`src/rtl/bcd_stopwatch.sv`:
```
// rtl/bcd_stopwatch.sv - multi-digit BCD stopwatch/timer with run/stop, preset load, lap hold and wrap/saturate
module bcd_stopwatch #(
    parameter int DIGITS = 4,
    parameter bit WRAP   = 1'b1
) (
    input  logic                clk,
    input  logic                rst_n,
    input  logic                tick,
    input  logic                start_stop,
    input  logic                clear,
    input  logic                load,
    input  logic [4*DIGITS-1:0] load_val,
    input  logic                dir,
    input  logic                lap,
    output logic [4*DIGITS-1:0] count,
    output logic [4*DIGITS-1:0] disp,
    output logic                running,
    output logic                lap_active,
    output logic                term,
    output logic                at_zero
);
    localparam int W = 4 * DIGITS;

    typedef enum logic {STOPPED = 1'b0, RUNNING = 1'b1} state_t;

    state_t         state_q;
    logic [W-1:0]   count_q, count_d;
    logic [W-1:0]   lap_q;
    logic           lap_active_q;
    logic           term_q, term_d;
    logic           sat_stop;

    logic [W-1:0]   count_inc, count_dec, load_clamped;
    logic           all_nines, all_zero, dec_zero;
    logic           carry, borrow;

    // Ripple BCD increment/decrement of the live count and per-digit clamp of the preset
    always_comb begin
        count_inc    = count_q;
        count_dec    = count_q;
        load_clamped = load_val;
        all_nines    = 1'b1;
        carry        = 1'b1;
        borrow       = 1'b1;
        for (int i = 0; i < DIGITS; i++) begin
            if (count_q[4*i +: 4] != 4'd9) all_nines = 1'b0;
            if (carry) begin
                if (count_q[4*i +: 4] >= 4'd9) begin
                    count_inc[4*i +: 4] = 4'd0;
                end else begin
                    count_inc[4*i +: 4] = count_q[4*i +: 4] + 4'd1;
                    carry = 1'b0;
                end
            end
            if (borrow) begin
                if (count_q[4*i +: 4] == 4'd0) begin
                    count_dec[4*i +: 4] = 4'd9;
                end else begin
                    count_dec[4*i +: 4] = count_q[4*i +: 4] - 4'd1;
                    borrow = 1'b0;
                end
            end
            if (load_val[4*i +: 4] > 4'd9) load_clamped[4*i +: 4] = 4'd9;
        end
    end

    assign all_zero = (count_q == '0);
    assign dec_zero = (count_dec == '0);

    // Next count and terminal pulse; priority clear > load > advance, advance qualified by pre-toggle state
    always_comb begin
        count_d  = count_q;
        term_d   = 1'b0;
        sat_stop = 1'b0;
        if (clear) begin
            count_d = '0;
        end else if (load) begin
            count_d = load_clamped;
        end else if (tick && state_q == RUNNING) begin
            if (!dir) begin
                if (all_nines) begin
                    term_d = 1'b1;
                    if (WRAP) count_d = '0;
                    else      sat_stop = 1'b1;
                end else begin
                    count_d = count_inc;
                end
            end else begin
                if (all_zero) begin
                    term_d = 1'b1;
                    if (WRAP) count_d = count_dec;
                    else      sat_stop = 1'b1;
                end else begin
                    count_d = count_dec;
                    if (!WRAP && dec_zero) begin
                        term_d   = 1'b1;
                        sat_stop = 1'b1;
                    end
                end
            end
        end
    end

    // Run/stop state machine; a held terminal value can still be re-entered with start_stop
    always_ff @(posedge clk or negedge rst_n) begin
        if (!rst_n) begin
            state_q <= STOPPED;
        end else if (clear) begin
            state_q <= STOPPED;
        end else begin
            case (state_q)
                STOPPED: if (start_stop)             state_q <= RUNNING;
                RUNNING: if (start_stop || sat_stop) state_q <= STOPPED;
                default:                             state_q <= STOPPED;
            endcase
        end
    end

    // Count and terminal pulse registers
    always_ff @(posedge clk or negedge rst_n) begin
        if (!rst_n) begin
            count_q <= '0;
            term_q  <= 1'b0;
        end else begin
            count_q <= count_d;
            term_q  <= term_d;
        end
    end

    // Lap hold: first pulse freezes the pre-update count, second pulse releases it
    always_ff @(posedge clk or negedge rst_n) begin
        if (!rst_n) begin
            lap_q        <= '0;
            lap_active_q <= 1'b0;
        end else if (clear) begin
            lap_q        <= '0;
            lap_active_q <= 1'b0;
        end else if (lap) begin
            if (lap_active_q) begin
                lap_active_q <= 1'b0;
            end else begin
                lap_q        <= count_q;
                lap_active_q <= 1'b1;
            end
        end
    end

    assign count      = count_q;
    assign disp       = lap_active_q ? lap_q : count_q;
    assign running    = (state_q == RUNNING);
    assign lap_active = lap_active_q;
    assign term       = term_q;
    assign at_zero    = all_zero;

endmodule

```
`config.mk`:
```
export PLATFORM = asap7
export DESIGN_NAME = bcd_stopwatch
export DESIGN_NICKNAME = d
export VERILOG_FILES = /design/src/rtl/bcd_stopwatch.sv
export SDC_FILE = /design/constraint.sdc
export NUM_CORES = 1
export LEC_CHECK = 0
export BUFFER_PORTS_ARGS = -buffer_cell BUFx2_ASAP7_75t_R
export CAP_MARGIN = 10
export CORE_MARGIN = 1
export CORE_UTILIZATION = 50
export CORNER = BC
export CTS_BUF_LIST = BUFx2_ASAP7_75t_R
export DETAILED_ROUTE_END_ITERATION = 8
export PLACE_DENSITY = 0.74
export RECOVER_POWER = 25
export SLEW_MARGIN = 10
export SYNTH_ARGS = -nofsm -noshare
export SYNTH_HDL_FRONTEND = slang
export SYNTH_SLANG_ARGS = --single-unit
```
`constraint.sdc`:
```
# times in ps, capacitances in fF
create_clock -name clk -period 240 [get_ports clk]
set_clock_uncertainty 5 [all_clocks]
set_input_delay 12 -clock clk [delete_from_list [all_inputs] [get_ports clk]]
set_output_delay 12 -clock clk [all_outputs]
set_load 2 [all_outputs]
```
`asap7_excerpts/config.mk`:
```
# From asap7/config.mk (excerpt)
# The design's config.mk overrides what is set with ?=.
export DONT_USE_CELLS          = *x1p*_ASAP7* *xp*_ASAP7*
export DONT_USE_CELLS          += SDF* ICG*
export IO_PLACER_H             ?= M4
export IO_PLACER_V             ?= M5
export MIN_ROUTING_LAYER       ?= M2
export MIN_CLK_ROUTING_LAYER   ?= M4
export MAX_ROUTING_LAYER       ?= M7
```
`asap7_excerpts/tech.lef`:
```
# From asap7/lef/asap7_tech_1x_201209.lef (excerpt)
LAYER M2
  TYPE ROUTING ;
  DIRECTION HORIZONTAL ;
  WIDTH 0.018 ;
  PITCH 0.045 0.036 ;
END M2
LAYER M3
  TYPE ROUTING ;
  DIRECTION VERTICAL ;
  PITCH 0.036 ;
  WIDTH 0.018 ;
END M3
LAYER M4
  TYPE ROUTING ;
  DIRECTION HORIZONTAL ;
  PITCH 0.048 ;
  WIDTH 0.024 ;
END M4
LAYER M5
  TYPE ROUTING ;
  DIRECTION VERTICAL ;
  PITCH 0.048 ;
  WIDTH 0.024 ;
END M5
LAYER M6
  TYPE ROUTING ;
  DIRECTION HORIZONTAL ;
  PITCH 0.064 ;
  WIDTH 0.032 ;
END M6
LAYER M7
  TYPE ROUTING ;
  DIRECTION VERTICAL ;
  PITCH 0.064 ;
  WIDTH 0.032 ;
  TYPE ROUTING ;
  DIRECTION VERTICAL ;
END M7
# From asap7/lef/asap7sc7p5t_28_R_1x_220121a.lef (excerpt)
SITE asap7sc7p5t
  CLASS CORE ;
  SIZE 0.054 BY 0.270 ;
END asap7sc7p5t
```
`asap7_excerpts/setRC.tcl`:
```
# From asap7/setRC.tcl (excerpt)
# Resistance in kohm and capacitance in fF, per um of wire. Final timing uses extracted values instead.
set_layer_rc -layer M2 -resistance 4.62311E-02 -capacitance 1.84542E-01
set_layer_rc -layer M3 -resistance 3.63251E-02 -capacitance 1.53955E-01
set_layer_rc -layer M4 -resistance 2.03083E-02 -capacitance 1.89434E-01
set_layer_rc -layer M5 -resistance 1.93005E-02 -capacitance 1.71593E-01
set_layer_rc -layer M6 -resistance 1.18619E-02 -capacitance 1.76146E-01
set_layer_rc -layer M7 -resistance 1.25311E-02 -capacitance 1.47030E-01
set_wire_rc -signal -resistance 3.23151E-02 -capacitance 1.73323E-01
set_wire_rc -clock -resistance 5.13971E-02 -capacitance 1.44549E-01
```
`asap7_excerpts/cells.lib`:
```
/* Excerpt of the cell library that the flow read, with its values unchanged. Cells: for some kinds
   of gate, the type with the most instances after synthesis of run 1. Some cells of the worst setup
   path after synthesis of run 1 are included. Some of that path's arcs have their delay table, in
   full. Of an arc's conditions, only those that set its delay on the path are kept. Units and
   nominal conditions, the same in each file, are given once. Everything else is left out. */
/* asap7/lib/NLDM/asap7sc7p5t_AO_RVT_FF_nldm_211120.lib.gz */
library (asap7sc7p5t_AO_RVT_FF_nldm_211120) {
  delay_model : table_lookup;
  capacitive_load_unit (1,ff);
  leakage_power_unit : "1pW";
  time_unit : "1ps";
  voltage_unit : "1V";
  nom_temperature : 0;
  nom_voltage : 0.77;
  operating_conditions (PVT_0P77V_0C) {
    process : 1;
    temperature : 0;
    voltage : 0.77;
  }
  cell (AO21x1_ASAP7_75t_R) {
    area : 0.08748;
    leakage_power () {
      value : 82.0151;
    }
    pin (Y) {
      direction : output;
      function : "(A1 * A2) + (B)";
    }
    pin (A1) {
      direction : input;
      capacitance : 0.620008;
      rise_capacitance : 0.620008;
      fall_capacitance : 0.611597;
    }
    pin (A2) {
      direction : input;
      capacitance : 0.634173;
      rise_capacitance : 0.634173;
      fall_capacitance : 0.634001;
    }
    pin (B) {
      direction : input;
      capacitance : 0.634463;
      rise_capacitance : 0.626818;
      fall_capacitance : 0.634463;
    }
  }
}
/* asap7/lib/NLDM/asap7sc7p5t_INVBUF_RVT_FF_nldm_220122.lib.gz */
library (asap7sc7p5t_INVBUF_RVT_FF_nldm_211120) {
  lu_table_template (delay_template_7x7_x1) {
    variable_1 : input_net_transition;
    variable_2 : total_output_net_capacitance;
  }
  cell (BUFx6f_ASAP7_75t_R) {
    area : 0.1458;
    pin (Y) {
      direction : output;
      function : "A";
      timing () {
        related_pin : "A";
        timing_sense : positive_unate;
        timing_type : combinational;
        cell_fall (delay_template_7x7_x1) {
          index_1 ("5, 10, 20, 40, 80, 160, 320");
          index_2 ("2.88, 5.76, 11.52, 23.04, 46.08, 92.16, 184.32");
          values ( \
            "11.6621, 13.293, 16.0337, 20.8956, 30.1405, 48.369, 84.7359", \
            "13.3651, 14.9841, 17.745, 22.5971, 31.841, 50.0699, 86.4332", \
            "16.4406, 18.0847, 20.795, 25.6444, 34.9128, 53.1437, 89.5148", \
            "20.8547, 22.59, 25.426, 30.38, 39.6808, 57.9089, 94.2168", \
            "27.0463, 28.9333, 31.9833, 37.1106, 46.4456, 64.7215, 101.006", \
            "35.7222, 37.8226, 41.1084, 46.4533, 55.8543, 74.0139, 110.301", \
            "48.2373, 50.5824, 54.2681, 60.1279, 69.7688, 87.9994, 124.265" \
          );
        }
      }
    }
    pin (A) {
      direction : input;
      capacitance : 1.33316;
      rise_capacitance : 1.33316;
      fall_capacitance : 1.32962;
    }
  }
  cell (INVx1_ASAP7_75t_R) {
    area : 0.04374;
    leakage_power () {
      value : 32.6162;
    }
    pin (Y) {
      direction : output;
      function : "!A";
    }
    pin (A) {
      direction : input;
      capacitance : 0.683716;
      rise_capacitance : 0.683678;
      fall_capacitance : 0.683716;
    }
  }
}
/* asap7/lib/NLDM/asap7sc7p5t_OA_RVT_FF_nldm_211120.lib.gz */
library (asap7sc7p5t_OA_RVT_FF_nldm_211120) {
  lu_table_template (delay_template_7x7_x1) {
    variable_1 : input_net_transition;
    variable_2 : total_output_net_capacitance;
  }
  cell (OA21x2_ASAP7_75t_R) {
    area : 0.10206;
    leakage_power () {
      value : 118.393;
    }
    pin (Y) {
      direction : output;
      function : "(A1 * B) + (A2 * B)";
    }
    pin (A1) {
      direction : input;
      capacitance : 0.618357;
      rise_capacitance : 0.61012;
      fall_capacitance : 0.618357;
    }
    pin (A2) {
      direction : input;
      capacitance : 0.64849;
      rise_capacitance : 0.64849;
      fall_capacitance : 0.648421;
    }
    pin (B) {
      direction : input;
      capacitance : 0.636321;
      rise_capacitance : 0.636321;
      fall_capacitance : 0.629252;
    }
  }
  cell (OA31x2_ASAP7_75t_R) {
    area : 0.2187;
    pin (Y) {
      direction : output;
      function : "(A1 * B1) + (A2 * B1) + (A3 * B1)";
      timing () {
        related_pin : "B1";
        timing_sense : positive_unate;
        timing_type : combinational;
        when : "(A1 * !A2 * !A3)";
        cell_rise (delay_template_7x7_x1) {
          index_1 ("5, 10, 20, 40, 80, 160, 320");
          index_2 ("1.44, 2.88, 5.76, 11.52, 23.04, 46.08, 92.16");
          values ( \
            "21.1732, 23.9734, 28.6372, 36.8677, 52.3754, 82.9106, 143.769", \
            "22.1889, 24.9724, 29.6398, 37.8646, 53.389, 83.9265, 144.787", \
            "24.14, 26.9231, 31.5697, 39.7999, 55.3091, 85.8417, 146.699", \
            "27.4913, 30.3226, 35.0214, 43.2671, 58.7556, 89.3199, 150.182", \
            "32.5145, 35.4363, 40.1835, 48.5092, 64.1381, 94.7902, 155.6", \
            "39.0744, 42.1558, 47.0761, 55.4697, 71.1011, 101.721, 162.938", \
            "46.1471, 49.5846, 54.809, 63.4567, 79.2549, 109.869, 170.836" \
          );
        }
      }
    }
    pin (A1) {
      direction : input;
      capacitance : 0.976859;
      rise_capacitance : 0.958731;
      fall_capacitance : 0.976859;
    }
    pin (A2) {
      direction : input;
      capacitance : 0.981166;
      rise_capacitance : 0.965254;
      fall_capacitance : 0.981166;
    }
    pin (A3) {
      direction : input;
      capacitance : 1.15869;
      rise_capacitance : 1.15869;
      fall_capacitance : 1.1571;
    }
    pin (B1) {
      direction : input;
      capacitance : 0.556164;
      rise_capacitance : 0.556164;
      fall_capacitance : 0.54864;
    }
  }
}
/* asap7/lib/NLDM/asap7sc7p5t_SIMPLE_RVT_FF_nldm_211120.lib.gz */
library (asap7sc7p5t_SIMPLE_RVT_FF_nldm_250407) {
  lu_table_template (delay_template_7x7) {
    variable_1 : input_net_transition;
    variable_2 : total_output_net_capacitance;
  }
  cell (NAND2x1_ASAP7_75t_R) {
    area : 0.08748;
    cell_leakage_power : 73.0228;
    leakage_power () {
      value : 73.0228;
    }
    pin (Y) {
      direction : output;
      function : "(!A) + (!B)";
    }
    pin (A) {
      direction : input;
      capacitance : 1.07898;
      rise_capacitance : 1.07898;
      fall_capacitance : 1.04531;
    }
    pin (B) {
      direction : input;
      capacitance : 1.08055;
      rise_capacitance : 1.07894;
      fall_capacitance : 1.08055;
    }
  }
  cell (OR4x1_ASAP7_75t_R) {
    area : 0.10206;
    pin (Y) {
      direction : output;
      function : "(A) + (B) + (C) + (D)";
      timing () {
        related_pin : "D";
        timing_sense : positive_unate;
        timing_type : combinational;
        cell_fall (delay_template_7x7) {
          index_1 ("5, 10, 20, 40, 80, 160, 320");
          index_2 ("0.72, 1.44, 2.88, 5.76, 11.52, 23.04, 46.08");
          values ( \
            "25.4774, 28.3551, 33.0621, 40.9857, 55.1036, 82.0395, 135.341", \
            "26.2724, 29.148, 33.85, 41.7729, 55.8902, 82.8226, 136.125", \
            "27.7786, 30.6621, 35.3639, 43.2724, 57.4055, 84.3501, 137.654", \
            "30.1552, 33.0999, 37.8695, 45.8455, 59.9948, 86.9274, 140.229", \
            "33.5614, 36.5843, 41.473, 49.6212, 63.9987, 91.0379, 144.367", \
            "39.403, 42.5948, 47.7187, 56.1561, 70.6351, 97.8213, 151.307", \
            "50.4451, 53.9127, 59.4377, 68.282, 83.3181, 110.779, 164.325" \
          );
        }
      }
    }
    pin (A) {
      direction : input;
      capacitance : 0.65693;
      rise_capacitance : 0.65693;
      fall_capacitance : 0.65538;
    }
    pin (B) {
      direction : input;
      capacitance : 0.613645;
      rise_capacitance : 0.602144;
      fall_capacitance : 0.613645;
    }
    pin (C) {
      direction : input;
      capacitance : 0.612334;
      rise_capacitance : 0.599666;
      fall_capacitance : 0.612334;
    }
    pin (D) {
      direction : input;
      capacitance : 0.630443;
      rise_capacitance : 0.61667;
      fall_capacitance : 0.630443;
    }
  }
}
/* asap7/lib/NLDM/asap7sc7p5t_SEQ_RVT_FF_nldm_220123.lib */
library (asap7sc7p5t_SEQ_RVT_FF_nldm_220123) {
  cell (DFFASRHQNx1_ASAP7_75t_R) {
    area : 0.37908;
    leakage_power () {
      value : 190.671;
    }
    pin (QN) {
      direction : output;
      function : "IQN";
    }
    pin (CLK) {
      direction : input;
      capacitance : 0.503152;
      rise_capacitance : 0.503152;
      fall_capacitance : 0.502958;
    }
    pin (D) {
      direction : input;
      capacitance : 0.623429;
      rise_capacitance : 0.623429;
      fall_capacitance : 0.620511;
    }
    pin (RESETN) {
      direction : input;
      capacitance : 0.802909;
      rise_capacitance : 0.802909;
      fall_capacitance : 0.800303;
    }
    pin (SETN) {
      direction : input;
      capacitance : 1.16446;
      rise_capacitance : 1.16211;
      fall_capacitance : 1.16446;
    }
    ff (IQN,IQNN) {
      clear : "!SETN";
      clocked_on : "CLK";
      next_state : "!D";
      preset : "!RESETN";
    }
  }
}
```
## Yosys cells after proc, flatten, opt, wreduce, memory -nomap -nowiden

Cells that the tools add are included.

- Register bits after elaboration: 35
- Bits of input ports: 24
- Output and inout port bits: 36
- Word-level logic and storage cells: 99

- Add/subtract/negate cells: 8
- Magnitude comparators: 8
- Eq/ne operators: 7
- Mux-type cells: 53
- Bitwise logic cells: 1
- Reductions and logical operators: 14

Operators by type and width:

| cell | number |
|---|---|
| $mux W16 | 8 |
| $mux W4 | 18 |
| $mux W1 | 26 |
| $add A4 B1 Y4 const B | 4 |
| $ge A4 B4 Y1 const B | 4 |
| $gt A4 B4 Y1 const B | 4 |
| $logic_not A16 Y1 | 1 |
| $logic_not A4 Y1 | 4 |
| $ne A4 B4 Y1 const B | 4 |
| $sub A4 B1 Y4 const B | 4 |
| $reduce_bool A5 Y1 | 3 |
| $ne A4 B3 Y1 const B | 3 |
| $reduce_and A3 Y1 | 3 |
| $reduce_bool A3 Y1 | 1 |
| $pmux W1 S2 | 1 |
| $reduce_bool A2 Y1 | 1 |
| $logic_and A1 B1 Y1 | 1 |
| $not A1 Y1 | 1 |

## Longest topological paths before layout

Gate-level depths: netlist of run 1.

- Depth after elaboration: 10
- Depth in mapped cells: 7
- Depth with buffers taken out: 5

## Least setup slack after synthesis of run 1

No wires, ideal clock.

- Path kind: flip-flop to flip-flop
- From: reg count_q[0] (netlist: count[0])
- To: reg count_q[14] (netlist: count[14])
- Library setup time: 14.7 ps
- Arrival: 180.5 ps
- Required time: 220.3 ps
- Path slack: 39.7 ps
- Cell stages (with the launch flop): 8
- Buffers on the path: 2
- Period minus slack after synthesis: 200.3 ps
- Cells stage by stage: DFFASRHQNx1 > BUFx6f > OR4x1 > OR4x1 > OA211x2 > BUFx6f > OAI21x1 > OA31x2

- Longest elaborated chain between the ends: 10
- Elaborated cells between the ends (all ways): 21
- Those cells by class: order compare (1); eq/ne (2); mux (15); reduce/logical (3)

RTL lines:

| element | line | text |
|---|---|---|
| start: declaration | 27 | `logic [W-1:0] count_q, count_d;` |
| start signal: assignment | 125 | `count_q <= count_d;` |
| $ne A4 B4 Y1 | 46 | `if (count_q[4*i +: 4] != 4'd9) all_nines = 1'b0;` |
| $mux W1 (4 in series) | 46 |  |
| $mux W16 | 81 | `if (all_nines) begin` |
| $mux W16 | 80 | `if (!dir) begin` |
| $mux W16 | 79 | `end else if (tick && state_q == RUNNING) begin` |
| $mux W16 | 77 | `end else if (load) begin` |
| $mux W16 | 75 | `if (clear) begin` |

Parallel ways exist; a longest one is shown, timed or not. The select of a mux whose other input is x is not followed.
A chain may end at the register's enable or synchronous reset.

## Worst setup path after layout of run 1

- From: reg count_q[0] (netlist: count[0])
- To: out at_zero

- Longest elaborated chain between the ends: 1

RTL lines:

| element | line | text |
|---|---|---|
| $logic_not A16 Y1 | 67 | `assign all_zero = (count_q == '0);` |
| end: declaration | 20 | `output logic at_zero` |

No other way between the ends.

## Cells and area after synthesis of run 1, for the excerpt's cell types

Cells by type:

| library cell | number | area (um^2) |
|---|---|---|
| NAND2x1 | 43 | 3.762 |
| DFFASRHQNx1 | 35 | 13.268 |
| OA21x2 | 34 | 3.470 |
| INVx1 | 31 | 1.356 |
| AO21x1 | 23 | 2.012 |
| OR4x1 | 8 | 0.816 |
| BUFx6f | 6 | 0.875 |
| OA31x2 | 3 | 0.656 |
| other types (26) | 157 | 16.519 |
| all cells | 340 | 42.734 |

## Cell delays on the worst setup path before layout of run 1

No wires, ideal clock.

- Path kind: flip-flop to flip-flop
- Launch clock arrival: 0.0 ps

Arcs:

| library cell | pins | edge in and out | input transition (ps) | load capacitance (fF) | cell delay (ps) |
|---|---|---|---|---|---|
| DFFASRHQNx1 | CLK to QN | rise to fall | 0.0 | 1.33 | 38.3 |
| BUFx6f | A to Y | fall to fall | 18.3 | 6.84 | 18.1 |
| OR4x1 | C to Y | fall to fall | 9.5 | 0.63 | 25.5 |
| OR4x1 | D to Y | fall to fall | 9.4 | 1.70 | 29.9 |
| OA211x2 | A1 to Y | fall to fall | 15.3 | 1.33 | 24.3 |
| BUFx6f | A to Y | fall to fall | 11.0 | 5.42 | 15.1 |
| OAI21x1 | A1 to Y | fall to rise | 8.1 | 0.56 | 8.1 |
| OA31x2 | B1 to Y | rise to rise | 13.4 | 0.62 | 21.3 |

- Arrival: 180.5 ps
- Required time: 220.3 ps
- Path slack: 39.7 ps

==> results of run 1 <==
[area by class of cell]
| type | count | area, um^2 |
|---|---|---|
| Clock inverter | 2 | 0.1166 |
| Inverter | 31 | 1.356 |
| Fill cell | 481 | 30.81 |
| Sequential cell | 35 | 13.27 |
| Tie cell | 35 | 1.531 |
| Timing Repair Buffer | 93 | 7.071 |
| Clock buffer | 6 | 0.4374 |
| Multi-Input combinational cell | 243 | 25.28 |
| Tap cell | 66 | 1.925 |
[sequential cells by signal, indices dropped and copies added, names as in the netlist]
| register | count |
|---|---|
| count | 16 |
| lap_active | 1 |
| lap_q | 16 |
| running | 1 |
| term | 1 |
[worst max-delay path, stage by stage (launching register included)]
cell and delay, ps:
DFFASRHQNx1_ASAP7_75t_R 67, AND4x1_ASAP7_75t_R 36, AND4x1_ASAP7_75t_R 30, AND3x1_ASAP7_75t_R 24, BUFx2_ASAP7_75t_R 17
[synth_stat cells (3+ instances only)]
cell type                instances
AND2x2_ASAP7_75t_R              12
AND3x1_ASAP7_75t_R              18
AND4x1_ASAP7_75t_R              11
AO21x1_ASAP7_75t_R              23
AO32x1_ASAP7_75t_R               3
AOI211x1_ASAP7_75t_R             3
AOI21x1_ASAP7_75t_R              5
BUFx2_ASAP7_75t_R               17
BUFx3_ASAP7_75t_R                5
BUFx6f_ASAP7_75t_R               6
DFFASRHQNx1_ASAP7_75t_R         35
INVx1_ASAP7_75t_R               31
NAND2x1_ASAP7_75t_R             43
NOR2x1_ASAP7_75t_R               6
OA211x2_ASAP7_75t_R             28
OA21x2_ASAP7_75t_R              34
OA31x2_ASAP7_75t_R               3
OAI21x1_ASAP7_75t_R              7
OR2x2_ASAP7_75t_R                3
OR3x1_ASAP7_75t_R               16
OR4x1_ASAP7_75t_R                8
XNOR2x2_ASAP7_75t_R              5
XOR2x2_ASAP7_75t_R               3
[cells by family after synthesis]
family | count (synthesis) | share of synthesized area
simple gates | 122 | 0.2603
compound gates | 112 | 0.2982
buf+inv | 61 | 0.09690
flops | 35 | 0.3105
xor+xnor | 8 | 0.03002
fa+ha+maj | 1 | 0.003071
other cells | 1 | 0.001024
[where the power goes]
part	total (uW)	switching (uW)	internal (uW)
Combinational	398	201	198
Clock	113	76.4	36.2
Sequential	218	29.1	188
[cells in the final DEF (no fill, tap or decap), drive strengths merged, types with 2 or more instances in the layout]
master / instances
OA21: 34
BUF: 99
OR5: 2
OR2: 3
XNOR2: 5
AND4: 11
AO31: 2
DFFASRHQN: 35
OR3: 16
OAI21: 7
AOI21: 5
OA31: 3
AO21: 23
OR4: 8
AND2: 12
OA211: 28
AO32: 3
XOR2: 3
AO221: 3
TIEHI: 35
NAND2: 43
INV: 33
AOI211: 3
AND3: 19
NOR2: 6
[layer usage]
| metal | part of all wire | up-vias | global-route usage | wire, um |
|---|---|---|---|---|
| M1 | - | 1375 | - | - |
| M2 | 0.36 | 2035 | 0.2383 | 355 |
| M3 | 0.48 | 259 | 0.1897 | 476 |
| M4 | 0.12 | 35 | 0.02905 | 123 |
| M5 | 0.034 | 0 | 0.02580 | 34 |
| M6 | 0 | 0 | 0 | 0 |
| M7 | 0 | - | 0 | 0 |
[stage by stage]
stage	total power, uW	setup slack (ps)	std cells
6_report	728.4	7.862	511
3_5_place_dp	609.5	28.99	483
4_1_cts	725.9	7.179	509
2_1_floorplan	537.3	39.75	374
5_1_grt	755.4	1.813	511
3_3_place_gp	606.4	31.00	483
[worst min-delay path by stage]
stage               cells past startpoint                      to   from  slack, ps
finish                                  3    count[2]$_DFFE_PN0P_  rst_n        0.3
global placement                        1  lap_active$_DFFE_PN0P_  rst_n         30
CTS                                     3    lap_q[0]$_DFFE_PN0P_  rst_n        0.3
floorplan                               0    count[0]$_DFFE_PN0P_  rst_n        -10
detailed placement                      1   lap_q[14]$_DFFE_PN0P_  rst_n         31
global route                            3    lap_q[0]$_DFFE_PN0P_  rst_n        0.3
[what timing repair did]
| action | CTS | global route |
|---|---|---|
| hold endpoints to repair | 46 | 0 |
| endpoints found under the setup margin | 0 | 1 |
| hold buffers | 18 | 0 |
| setup buffers | 0 | 2 |
==> metrics.txt, run 1 <==
# TYPE chip_impl_metric gauge
chip_impl_metric{name="number_of_global_route_vias_before_repair",unit=""} 3340
chip_impl_metric{name="portBuffers",unit=""} 59
chip_impl_info{name="tritoncts",value="built"} 1
chip_impl_info{name="ys_dominant_reg_cell",value="DFFASRHQNx1_ASAP7_75t_R"} 1
chip_impl_metric{name="via_count",unit=""} 3704
chip_impl_info{name="outcome",value="finished, final reports clean"} 1
chip_impl_info{name="critPathCapture",value="at_zero"} 1
chip_impl_metric{name="firstDrtPassIters",unit=""} 3
chip_impl_info{name="grt_setup_unrepaired",value="false"} 1
chip_impl_metric{name="finalInstanceArea",unit="um^2"} 50.99
chip_impl_metric{name="drive_above_1_share",unit=""} 0.4360
chip_impl_metric{name="report.final.slew_viol_count",unit=""} 0
chip_impl_metric{name="synthToLayoutAreaGrowth",unit="%"} 19.31
chip_impl_metric{name="final.period_utilization",unit=""} 0.9672
chip_impl_metric{name="timing.max_cap.violations",unit=""} 0
chip_impl_metric{name="reg2regPathDepth",unit=""} 5
chip_impl_metric{name="worst_pin_slew",unit="ps"} 109.9
chip_impl_metric{name="fmax",unit="GHz"} 4.308
chip_impl_metric{name="die_w",unit="um"} 11.24
chip_impl_metric{name="clock_latency",unit="ps"} 39
chip_impl_metric{name="core_area",unit="um^2"} 81.79
chip_impl_metric{name="postPlaceCellArea",unit="um^2"} 48.89
chip_impl_metric{name="min_period",unit="ps"} 232.1
chip_impl_info{name="cell_types_with_the_largest_area_share_after_synthesis",value="DFFASRHQNx1_ASAP7_75t_R 31%, NAND2x1_ASAP7_75t_R 8.8%, OA21x2_ASAP7_75t_R 8.1%, OA211x2_ASAP7_75t_R 7.6%, AO21x1_ASAP7_75t_R 4.7%"} 1
chip_impl_info{name="critPathKind",value="flip-flop to output pin"} 1
chip_impl_metric{name="postCtsResizedCells",unit=""} 0
chip_impl_metric{name="post-dp-hpwl",unit="um"} 719.6
chip_impl_metric{name="number_of_i_o_pins",unit=""} 60
chip_impl_metric{name="fin_hold_ws",unit="ps"} 0.2954
chip_impl_metric{name="timing.final.hold_violations",unit=""} 0
chip_impl_metric{name="diodes",unit=""} 0
chip_impl_metric{name="remaining_antenna_violation_count",unit=""} 0
chip_impl_metric{name="power_per_cell_area",unit="nW/um^2"} 14290
chip_impl_metric{name="synth_warnings",unit=""} 1
chip_impl_metric{name="ctsLongestPathBuffers",unit=""} 2
chip_impl_info{name="r2r-start",value="count[0]$_DFFE_PN0P_"} 1
chip_impl_info{name="crit_path_start",value="count[0]$_DFFE_PN0P_"} 1
chip_impl_info{name="cts-root-buf",value="BUFx2_ASAP7_75t_R"} 1
chip_impl_metric{name="floorplan.rows",unit=""} 33
chip_impl_metric{name="fin_setup_tns",unit="ps"} 0
chip_impl_metric{name="drt_iter0_drc",unit=""} 105
chip_impl_info{name="rr_endpoint",value="count[10]$_DFFE_PN0P_"} 1
chip_impl_metric{name="synthDistinctLibCells",unit=""} 34
chip_impl_info{name="cp-end-kind",value="output pin"} 1
chip_impl_metric{name="detail_route.vias_per_cell",unit=""} 7.249
chip_impl_metric{name="synth_sequential_area_ratio",unit=""} 0.3105
chip_impl_metric{name="clock-sinks",unit=""} 35
chip_impl_metric{name="report.final.setup_viol",unit=""} 0
chip_impl_metric{name="first_pass_grt_wire_length",unit="um"} 1596
chip_impl_metric{name="avgRoutedWirePerCell",unit="um"} 1.937
chip_impl_metric{name="critical_path_peak_fanout",unit=""} 10
chip_impl_metric{name="setup.reg_to_reg.worst_slack",unit="ps"} 23
chip_impl_metric{name="h-tree-depth",unit=""} 2
chip_impl_metric{name="grt_util_all_layers",unit=""} 0.09869
chip_impl_metric{name="postSynthRegisterBits",unit=""} 35
chip_impl_metric{name="critPathArrivalTime",unit="ps"} 215
chip_impl_metric{name="static-leakage-power",unit="uW"} 0.02794
chip_impl_metric{name="syn_inst",unit=""} 340
chip_impl_metric{name="drc",unit=""} 0
chip_impl_metric{name="final_net_count",unit=""} 468
chip_impl_info{name="holdCritPathClass",value="primary input to asynchronous set/reset pin"} 1
chip_impl_metric{name="synthesis.area_per_instance",unit="um^2"} 0.1257
chip_impl_metric{name="asyncSetResetFlopFracSynth",unit=""} 1.000
chip_impl_metric{name="design.die.area",unit="um^2"} 126.4
chip_impl_info{name="synth_top_area_cell",value="DFFASRHQNx1_ASAP7_75t_R"} 1
chip_impl_metric{name="worst_slew_margin_rel",unit=""} 0.6565
chip_impl_metric{name="post_cts_clock_slew_at_the_launch_and_capture_registers_of_the_worst_setup_and_hold_paths",unit="ps"} 25
chip_impl_metric{name="gr-total-overflow",unit=""} 0
chip_impl_metric{name="largest_net_degree_at_the_start_of_global_routing",unit=""} 33
chip_impl_metric{name="wirelength",unit="um"} 990
chip_impl_metric{name="total_cts_buffers",unit=""} 5
chip_impl_metric{name="floorplan.initialDensity",unit=""} 0.5225
chip_impl_metric{name="mappedNetlistArea",unit="um^2"} 42.73
chip_impl_metric{name="power.ir.vdd_worst",unit="mV"} 3.926
chip_impl_metric{name="dieHeight",unit="um"} 11.24
chip_impl_metric{name="place_congestion",unit=""} 0.5516
chip_impl_info{name="critPathLaunchType",value="flip-flop"} 1
chip_impl_metric{name="cp_data_required_time",unit="ps"} 223
chip_impl_metric{name="synth_largest_type_area_fraction",unit=""} 0.3105
chip_impl_metric{name="final_core_util",unit=""} 0.6234
Power figures use the tool's default switching activity.
==> inputs of run 2 (changes only) <==
CTS_BUF_LIST = default   (was BUFx2_ASAP7_75t_R)
==> metrics.txt, run 2 (synthesis gave the netlist of run 1 again) <==
# TYPE chip_impl_metric gauge
chip_impl_metric{name="portBuffers",unit=""} 59
chip_impl_info{name="cts-root-buf",value="BUFx2_ASAP7_75t_R"} 1
chip_impl_metric{name="h-tree-depth",unit=""} 2
chip_impl_metric{name="timing.max_cap.violations",unit=""} 0
chip_impl_metric{name="largest_net_degree_at_the_start_of_global_routing",unit=""} 33
chip_impl_metric{name="finalInstanceArea",unit="um^2"} 50.91
chip_impl_metric{name="avgRoutedWirePerCell",unit="um"} 1.957
chip_impl_metric{name="internal-power",unit="uW"} 454.5
chip_impl_info{name="timing.hold.worst_endpoint",value="count[5]$_DFFE_PN0P_"} 1
chip_impl_info{name="r2r-start",value="count[0]$_DFFE_PN0P_"} 1
chip_impl_metric{name="final.period_utilization",unit=""} 0.9727
chip_impl_info{name="critPathLaunchType",value="flip-flop"} 1
chip_impl_metric{name="report.final.slew_viol_count",unit=""} 0
chip_impl_metric{name="power.net_switching",unit="uW"} 303.6
chip_impl_metric{name="report.final.setup_viol",unit=""} 0
chip_impl_metric{name="fin_setup_tns",unit="ps"} 0
chip_impl_metric{name="setup.reg_to_reg.worst_slack",unit="ps"} 24
chip_impl_metric{name="drt_iter0_drc",unit=""} 97
chip_impl_info{name="most_common_cell_after_layout_fill_and_taps_aside",value="BUFx2_ASAP7_75t_R"} 1
chip_impl_metric{name="critical_path_peak_fanout",unit=""} 10
chip_impl_metric{name="number_of_global_route_vias_before_repair",unit=""} 3332
chip_impl_metric{name="wirelength",unit="um"} 994
chip_impl_metric{name="worst_pin_slew",unit="ps"} 109.6
chip_impl_metric{name="drive_above_1_share",unit=""} 0.4321
chip_impl_metric{name="power.ir.vdd_worst",unit="mV"} 3.945
chip_impl_metric{name="wl_m2",unit="um"} 348
chip_impl_metric{name="ctsLongestPathBuffers",unit=""} 2
chip_impl_metric{name="m4_wirelength",unit="um"} 130
chip_impl_metric{name="design.die.area",unit="um^2"} 126.4
chip_impl_metric{name="reg2regPathDepth",unit=""} 5
chip_impl_metric{name="core_area",unit="um^2"} 81.79
chip_impl_metric{name="fmax",unit="GHz"} 4.284
chip_impl_info{name="cp-end-kind",value="output pin"} 1
chip_impl_metric{name="first_pass_grt_wire_length",unit="um"} 1588
chip_impl_metric{name="timing.final.hold_violations",unit=""} 0
chip_impl_info{name="layout_common_cells",value="82 x BUFx2_ASAP7_75t_R, 43 x NAND2x1_ASAP7_75t_R, 35 x DFFASRHQNx1_ASAP7_75t_R, 35 x TIEHIx1_ASAP7_75t_R, 34 x OA21x2_ASAP7_75t_R"} 1
chip_impl_metric{name="post-dp-hpwl",unit="um"} 719.6
chip_impl_metric{name="fin_ws",unit="ps"} 6.552
chip_impl_metric{name="diodes",unit=""} 0
chip_impl_metric{name="detail_route.vias_per_cell",unit=""} 7.299
chip_impl_metric{name="power_per_cell_area",unit="nW/um^2"} 14890
chip_impl_metric{name="floorplan.initialDensity",unit=""} 0.5225
chip_impl_metric{name="m3_length",unit="um"} 481
chip_impl_metric{name="clock_latency",unit="ps"} 39
chip_impl_info{name="crit_path_start",value="count[1]$_DFFE_PN0P_"} 1
chip_impl_metric{name="worst_slew_margin_rel",unit=""} 0.6576
chip_impl_metric{name="total_cts_buffers",unit=""} 5
chip_impl_metric{name="gr-total-overflow",unit=""} 0
chip_impl_info{name="holdCritPathClass",value="primary input to flip-flop"} 1
chip_impl_metric{name="firstDrtPassIters",unit=""} 4
chip_impl_metric{name="postCtsResizedCells",unit=""} 0
chip_impl_info{name="tritoncts",value="built"} 1
chip_impl_metric{name="power.sequential.fraction",unit=""} 0.289
chip_impl_info{name="timing.hold.worst.start",value="load_val[7]"} 1
chip_impl_metric{name="cp_data_required_time",unit="ps"} 223
chip_impl_metric{name="floorplan.rows",unit=""} 33
chip_impl_metric{name="via_count",unit=""} 3708
chip_impl_metric{name="post_cts_clock_slew_at_the_launch_and_capture_registers_of_the_worst_setup_and_hold_paths",unit="ps"} 24
chip_impl_info{name="critPathKind",value="flip-flop to output pin"} 1
chip_impl_metric{name="critPathArrivalTime",unit="ps"} 216
chip_impl_metric{name="dieHeight",unit="um"} 11.24
chip_impl_metric{name="netSwitchingFraction",unit=""} 0.4005
chip_impl_metric{name="worstHoldPathCells",unit=""} 4
chip_impl_metric{name="number_of_i_o_pins",unit=""} 60
chip_impl_metric{name="min_period",unit="ps"} 233.4
chip_impl_metric{name="drc",unit=""} 0
chip_impl_metric{name="clock-sinks",unit=""} 35
chip_impl_metric{name="nFillCells",unit=""} 477
chip_impl_metric{name="grt_util_all_layers",unit=""} 0.09823
chip_impl_info{name="outcome",value="finished, final reports clean"} 1
chip_impl_info{name="grt_setup_unrepaired",value="false"} 1
chip_impl_metric{name="die_w",unit="um"} 11.24
chip_impl_metric{name="final_net_count",unit=""} 465
chip_impl_metric{name="static-leakage-power",unit="uW"} 0.02776
chip_impl_metric{name="place_worst_setup_slack",unit="ps"} 28.99
chip_impl_metric{name="synthToLayoutAreaGrowth",unit="%"} 19.14
chip_impl_metric{name="place_congestion",unit=""} 0.5516
chip_impl_metric{name="postPlaceCellArea",unit="um^2"} 48.89
chip_impl_metric{name="pwr-share-clk",unit=""} 0.191
chip_impl_metric{name="fin_hold_ws",unit="ps"} 3.939
chip_impl_info{name="rr_endpoint",value="count[10]$_DFFE_PN0P_"} 1
chip_impl_metric{name="remaining_antenna_violation_count",unit=""} 0
chip_impl_metric{name="pwr-share-comb",unit=""} 0.519
## run 2: critical path: stages (launching register included)
cell and delay, ps:
DFFASRHQNx1_ASAP7_75t_R 68, AND4x1_ASAP7_75t_R 36, AND4x1_ASAP7_75t_R 31, AND3x1_ASAP7_75t_R 24, BUFx2_ASAP7_75t_R 17
## run 2: metrics by stage
stage | cells | utilization | total power (uW)
4_1_cts | 508 | 0.6225 | 758.8
5_1_grt | 508 | 0.6225 | 785.1
2_1_floorplan | 374 | - | 537.3
3_5_place_dp | 483 | 0.5977 | 609.5
6_report | 508 | 0.6225 | 758.1
3_3_place_gp | 483 | 0.5977 | 606.4
## run 2: worst max path at each step
stage	end	slack, ps	cells after the start
after floorplan	count[14]$_DFFE_PN0P_	40	7
after global placement	count[10]$_DFFE_PN0P_	31	5
after detailed placement	count[10]$_DFFE_PN0P_	29	5
after CTS	at_zero	8	4
after global routing	at_zero	0.1	4
final	at_zero	7	4
## run 2: layout make-up
class / count / area (um^2) / area share
timing repair buffer: 90 / 6.765 / 0.1329
inverter: 31 / 1.356 / 0.02663
multi-input combinational: 243 / 25.28 / 0.4966
tap: 66 / 1.925 / 0.03780
tie: 35 / 1.531 / 0.03007
clock buffer: 8 / 0.7873 / 0.01546
sequential: 35 / 13.27 / 0.2606
## run 2: power by group through the flow
stage	Clock, uW	Combinational, uW	Sequential, uW
6_report	145	394	219
5_1_grt	153	411	221
4_1_cts	146	394	219
3_5_place_dp	0	386	224
3_3_place_gp	0	383	223
2_1_floorplan	0	328	209
## run 2: repair_timing
action | in CTS | in global routing
hold buffers | 17 | 0
setup buffers | 0 | 0
endpoints found under the hold margin | 46 | 0
## run 2: per-layer routing
layer / share of wire / vias to the layer above / track usage
M1: - / 1369 / -
M2: 0.35 / 2021 / 0.2351
M6: 0 / 0 / 0
M7: 0 / - / 0
M3: 0.48 / 281 / 0.1897
M5: 0.034 / 0 / 0.02580
M4: 0.13 / 37 / 0.03002
==> inputs of run 3 (changes only) <==
PLACE_DENSITY = 0.73   (was 0.74)
==> metrics.txt, run 3 (synthesis gave the netlist of run 1 again) <==
# TYPE chip_impl_metric gauge
chip_impl_info{name="outcome",value="finished, final reports clean"} 1
chip_impl_metric{name="number_of_i_o_pins",unit=""} 60
chip_impl_metric{name="timing.max_cap.violations",unit=""} 0
chip_impl_metric{name="total_power",unit="uW"} 773.1
chip_impl_metric{name="worst_slew_margin_rel",unit=""} 0.6640
chip_impl_metric{name="nFillCells",unit=""} 494
chip_impl_metric{name="portBuffers",unit=""} 59
chip_impl_metric{name="firstDrtPassIters",unit=""} 3
chip_impl_metric{name="floorplan.rows",unit=""} 33
chip_impl_metric{name="finalInstanceArea",unit="um^2"} 51.35
chip_impl_metric{name="m3_length",unit="um"} 486
chip_impl_metric{name="post_cts.repair.setup_buffers",unit=""} 0
chip_impl_metric{name="drc",unit=""} 0
chip_impl_metric{name="place_congestion",unit=""} 0.5364
chip_impl_info{name="rr_endpoint",value="count[2]$_DFFE_PN0P_"} 1
chip_impl_metric{name="clock-sinks",unit=""} 35
chip_impl_metric{name="report.final.setup_viol",unit=""} 0
chip_impl_metric{name="clock_latency",unit="ps"} 39
chip_impl_metric{name="ctsLongestPathBuffers",unit=""} 2
chip_impl_metric{name="gr-total-overflow",unit=""} 0
chip_impl_metric{name="core_area",unit="um^2"} 81.79
chip_impl_info{name="tritoncts",value="built"} 1
chip_impl_metric{name="report.final.slew_viol_count",unit=""} 0
chip_impl_info{name="cp-end-kind",value="output pin"} 1
chip_impl_info{name="cts-root-buf",value="BUFx2_ASAP7_75t_R"} 1
chip_impl_metric{name="regArea",unit="um^2"} 13.27
chip_impl_metric{name="detail_route.vias_per_cell",unit=""} 7.123
chip_impl_metric{name="drive_above_1_share",unit=""} 0.4372
chip_impl_info{name="crit_path_start",value="count[1]$_DFFE_PN0P_"} 1
chip_impl_metric{name="reg2regPathDepth",unit=""} 6
chip_impl_metric{name="drt_iter0_drc",unit=""} 81
chip_impl_metric{name="fin_setup_tns",unit="ps"} 0
chip_impl_metric{name="wl_m2",unit="um"} 356
chip_impl_metric{name="remaining_antenna_violation_count",unit=""} 0
chip_impl_metric{name="avgRoutedWirePerCell",unit="um"} 1.947
chip_impl_metric{name="postPlaceCellArea",unit="um^2"} 49.12
chip_impl_metric{name="critical_path_peak_fanout",unit=""} 10
chip_impl_metric{name="design.die.area",unit="um^2"} 126.4
chip_impl_metric{name="worstHoldPathCells",unit=""} 4
chip_impl_metric{name="synthToLayoutAreaGrowth",unit="%"} 20.16
chip_impl_info{name="critPathCapture",value="at_zero"} 1
chip_impl_metric{name="via_count",unit=""} 3647
chip_impl_info{name="layout_common_cells",value="83 x BUFx2_ASAP7_75t_R, 43 x NAND2x1_ASAP7_75t_R, 35 x DFFASRHQNx1_ASAP7_75t_R, 35 x TIEHIx1_ASAP7_75t_R, 34 x OA21x2_ASAP7_75t_R"} 1
chip_impl_metric{name="h-tree-depth",unit=""} 2
chip_impl_info{name="critPathLaunchType",value="flip-flop"} 1
chip_impl_metric{name="final.period_utilization",unit=""} 0.9700
chip_impl_metric{name="setup.reg_to_reg.worst_slack",unit="ps"} 25
chip_impl_metric{name="fin_hold_ws",unit="ps"} 3.401
chip_impl_metric{name="fmax",unit="GHz"} 4.296
chip_impl_metric{name="power.ir.vdd_worst",unit="mV"} 3.802
chip_impl_metric{name="dieHeight",unit="um"} 11.24
chip_impl_metric{name="multi_input_comb_area",unit="um^2"} 25.28
chip_impl_metric{name="diodes",unit=""} 0
chip_impl_metric{name="final_net_count",unit=""} 469
chip_impl_metric{name="static-leakage-power",unit="uW"} 0.02827
chip_impl_metric{name="timing.final.hold_violations",unit=""} 0
chip_impl_info{name="r2r-start",value="count[3]$_DFFE_PN0P_"} 1
chip_impl_metric{name="layoutNonFillerInstCount",unit=""} 512
chip_impl_metric{name="floorplan.initialDensity",unit=""} 0.5225
chip_impl_metric{name="total_cts_buffers",unit=""} 5
chip_impl_metric{name="critPathArrivalTime",unit="ps"} 216
chip_impl_metric{name="wirelength",unit="um"} 997
chip_impl_metric{name="grt_util_all_layers",unit=""} 0.09921
chip_impl_metric{name="first_pass_grt_wire_length",unit="um"} 1613
chip_impl_info{name="critPathKind",value="flip-flop to output pin"} 1
chip_impl_metric{name="post-dp-hpwl",unit="um"} 731.8
chip_impl_metric{name="die_w",unit="um"} 11.24
chip_impl_metric{name="number_of_global_route_vias_before_repair",unit=""} 3395
chip_impl_info{name="holdCritPathClass",value="primary input to flip-flop"} 1
chip_impl_metric{name="post_cts_clock_slew_at_the_launch_and_capture_registers_of_the_worst_setup_and_hold_paths",unit="ps"} 24
chip_impl_metric{name="power_per_cell_area",unit="nW/um^2"} 15060
chip_impl_info{name="most_common_cell_after_layout_fill_and_taps_aside",value="BUFx2_ASAP7_75t_R"} 1
chip_impl_metric{name="worst_pin_slew",unit="ps"} 107.5
chip_impl_metric{name="cp_data_required_time",unit="ps"} 223
chip_impl_metric{name="place_inst",unit=""} 485
chip_impl_metric{name="largest_net_degree_at_the_start_of_global_routing",unit=""} 33
chip_impl_metric{name="m4_wirelength",unit="um"} 117
chip_impl_info{name="grt_setup_unrepaired",value="false"} 1
chip_impl_metric{name="min_period",unit="ps"} 232.8
[run 3: worst min path at each step]
stage,start,to
global route,load_val[7],count[5]$_DFFE_PN0P_
CTS,load_val[11],count[11]$_DFFE_PN0P_
detailed placement,rst_n,lap_q[0]$_DFFE_PN0P_
floorplan,rst_n,count[0]$_DFFE_PN0P_
finish,load_val[7],count[5]$_DFFE_PN0P_
global placement,rst_n,lap_q[14]$_DFFE_PN0P_
[run 3: cell type report]
class | count | share of cell area
inverter | 31 | 0.02641
tie | 35 | 0.02981
tap | 66 | 0.03748
multi-input combinational | 243 | 0.4923
clock inverter | 1 | 0.001420
sequential | 35 | 0.2584
clock buffer | 7 | 0.01505
timing repair buffer | 94 | 0.1391
[run 3: where the power goes]
group | switching, uW | internal, uW | leakage, uW
Clock | 78.8 | 77.2 | 0.000647
Combinational | 201 | 198 | 0.0238
Sequential | 29.4 | 188 | 0.00382
Total | 309 | 464 | 0.0283
[run 3: metal layers]
layer  share of wire  vias up  track usage
M1                 -     1377            -
M2              0.36     2009       0.2288
M3              0.49      226       0.1971
M4              0.12       35      0.03066
M5             0.036        0      0.02815
M6                 0        0            0
M7                 0        -            0
[run 3: critical path, cell delays in order, from the launching register on]
cell	delay (ps)
DFFASRHQNx1_ASAP7_75t_R	68
AND4x1_ASAP7_75t_R	37
AND4x1_ASAP7_75t_R	29
AND3x1_ASAP7_75t_R	24
BUFx2_ASAP7_75t_R	18
[run 3: what timing repair did]
item                                   in CTS  in global routing
resized for setup                           0                  0
hold buffers                               18                  1
endpoints found under the hold margin      46                  1
[run 3: through the flow]
| step | setup slack [ps] | util |
|---|---|---|
| after floorplan | 39.75 | - |
| after global placement | 33.94 | 0.6005 |
| after CTS | 7.716 | 0.6269 |
| final | 7.206 | 0.6278 |
| after global routing | 1.440 | 0.6278 |
| after detailed placement | 32.53 | 0.6005 |
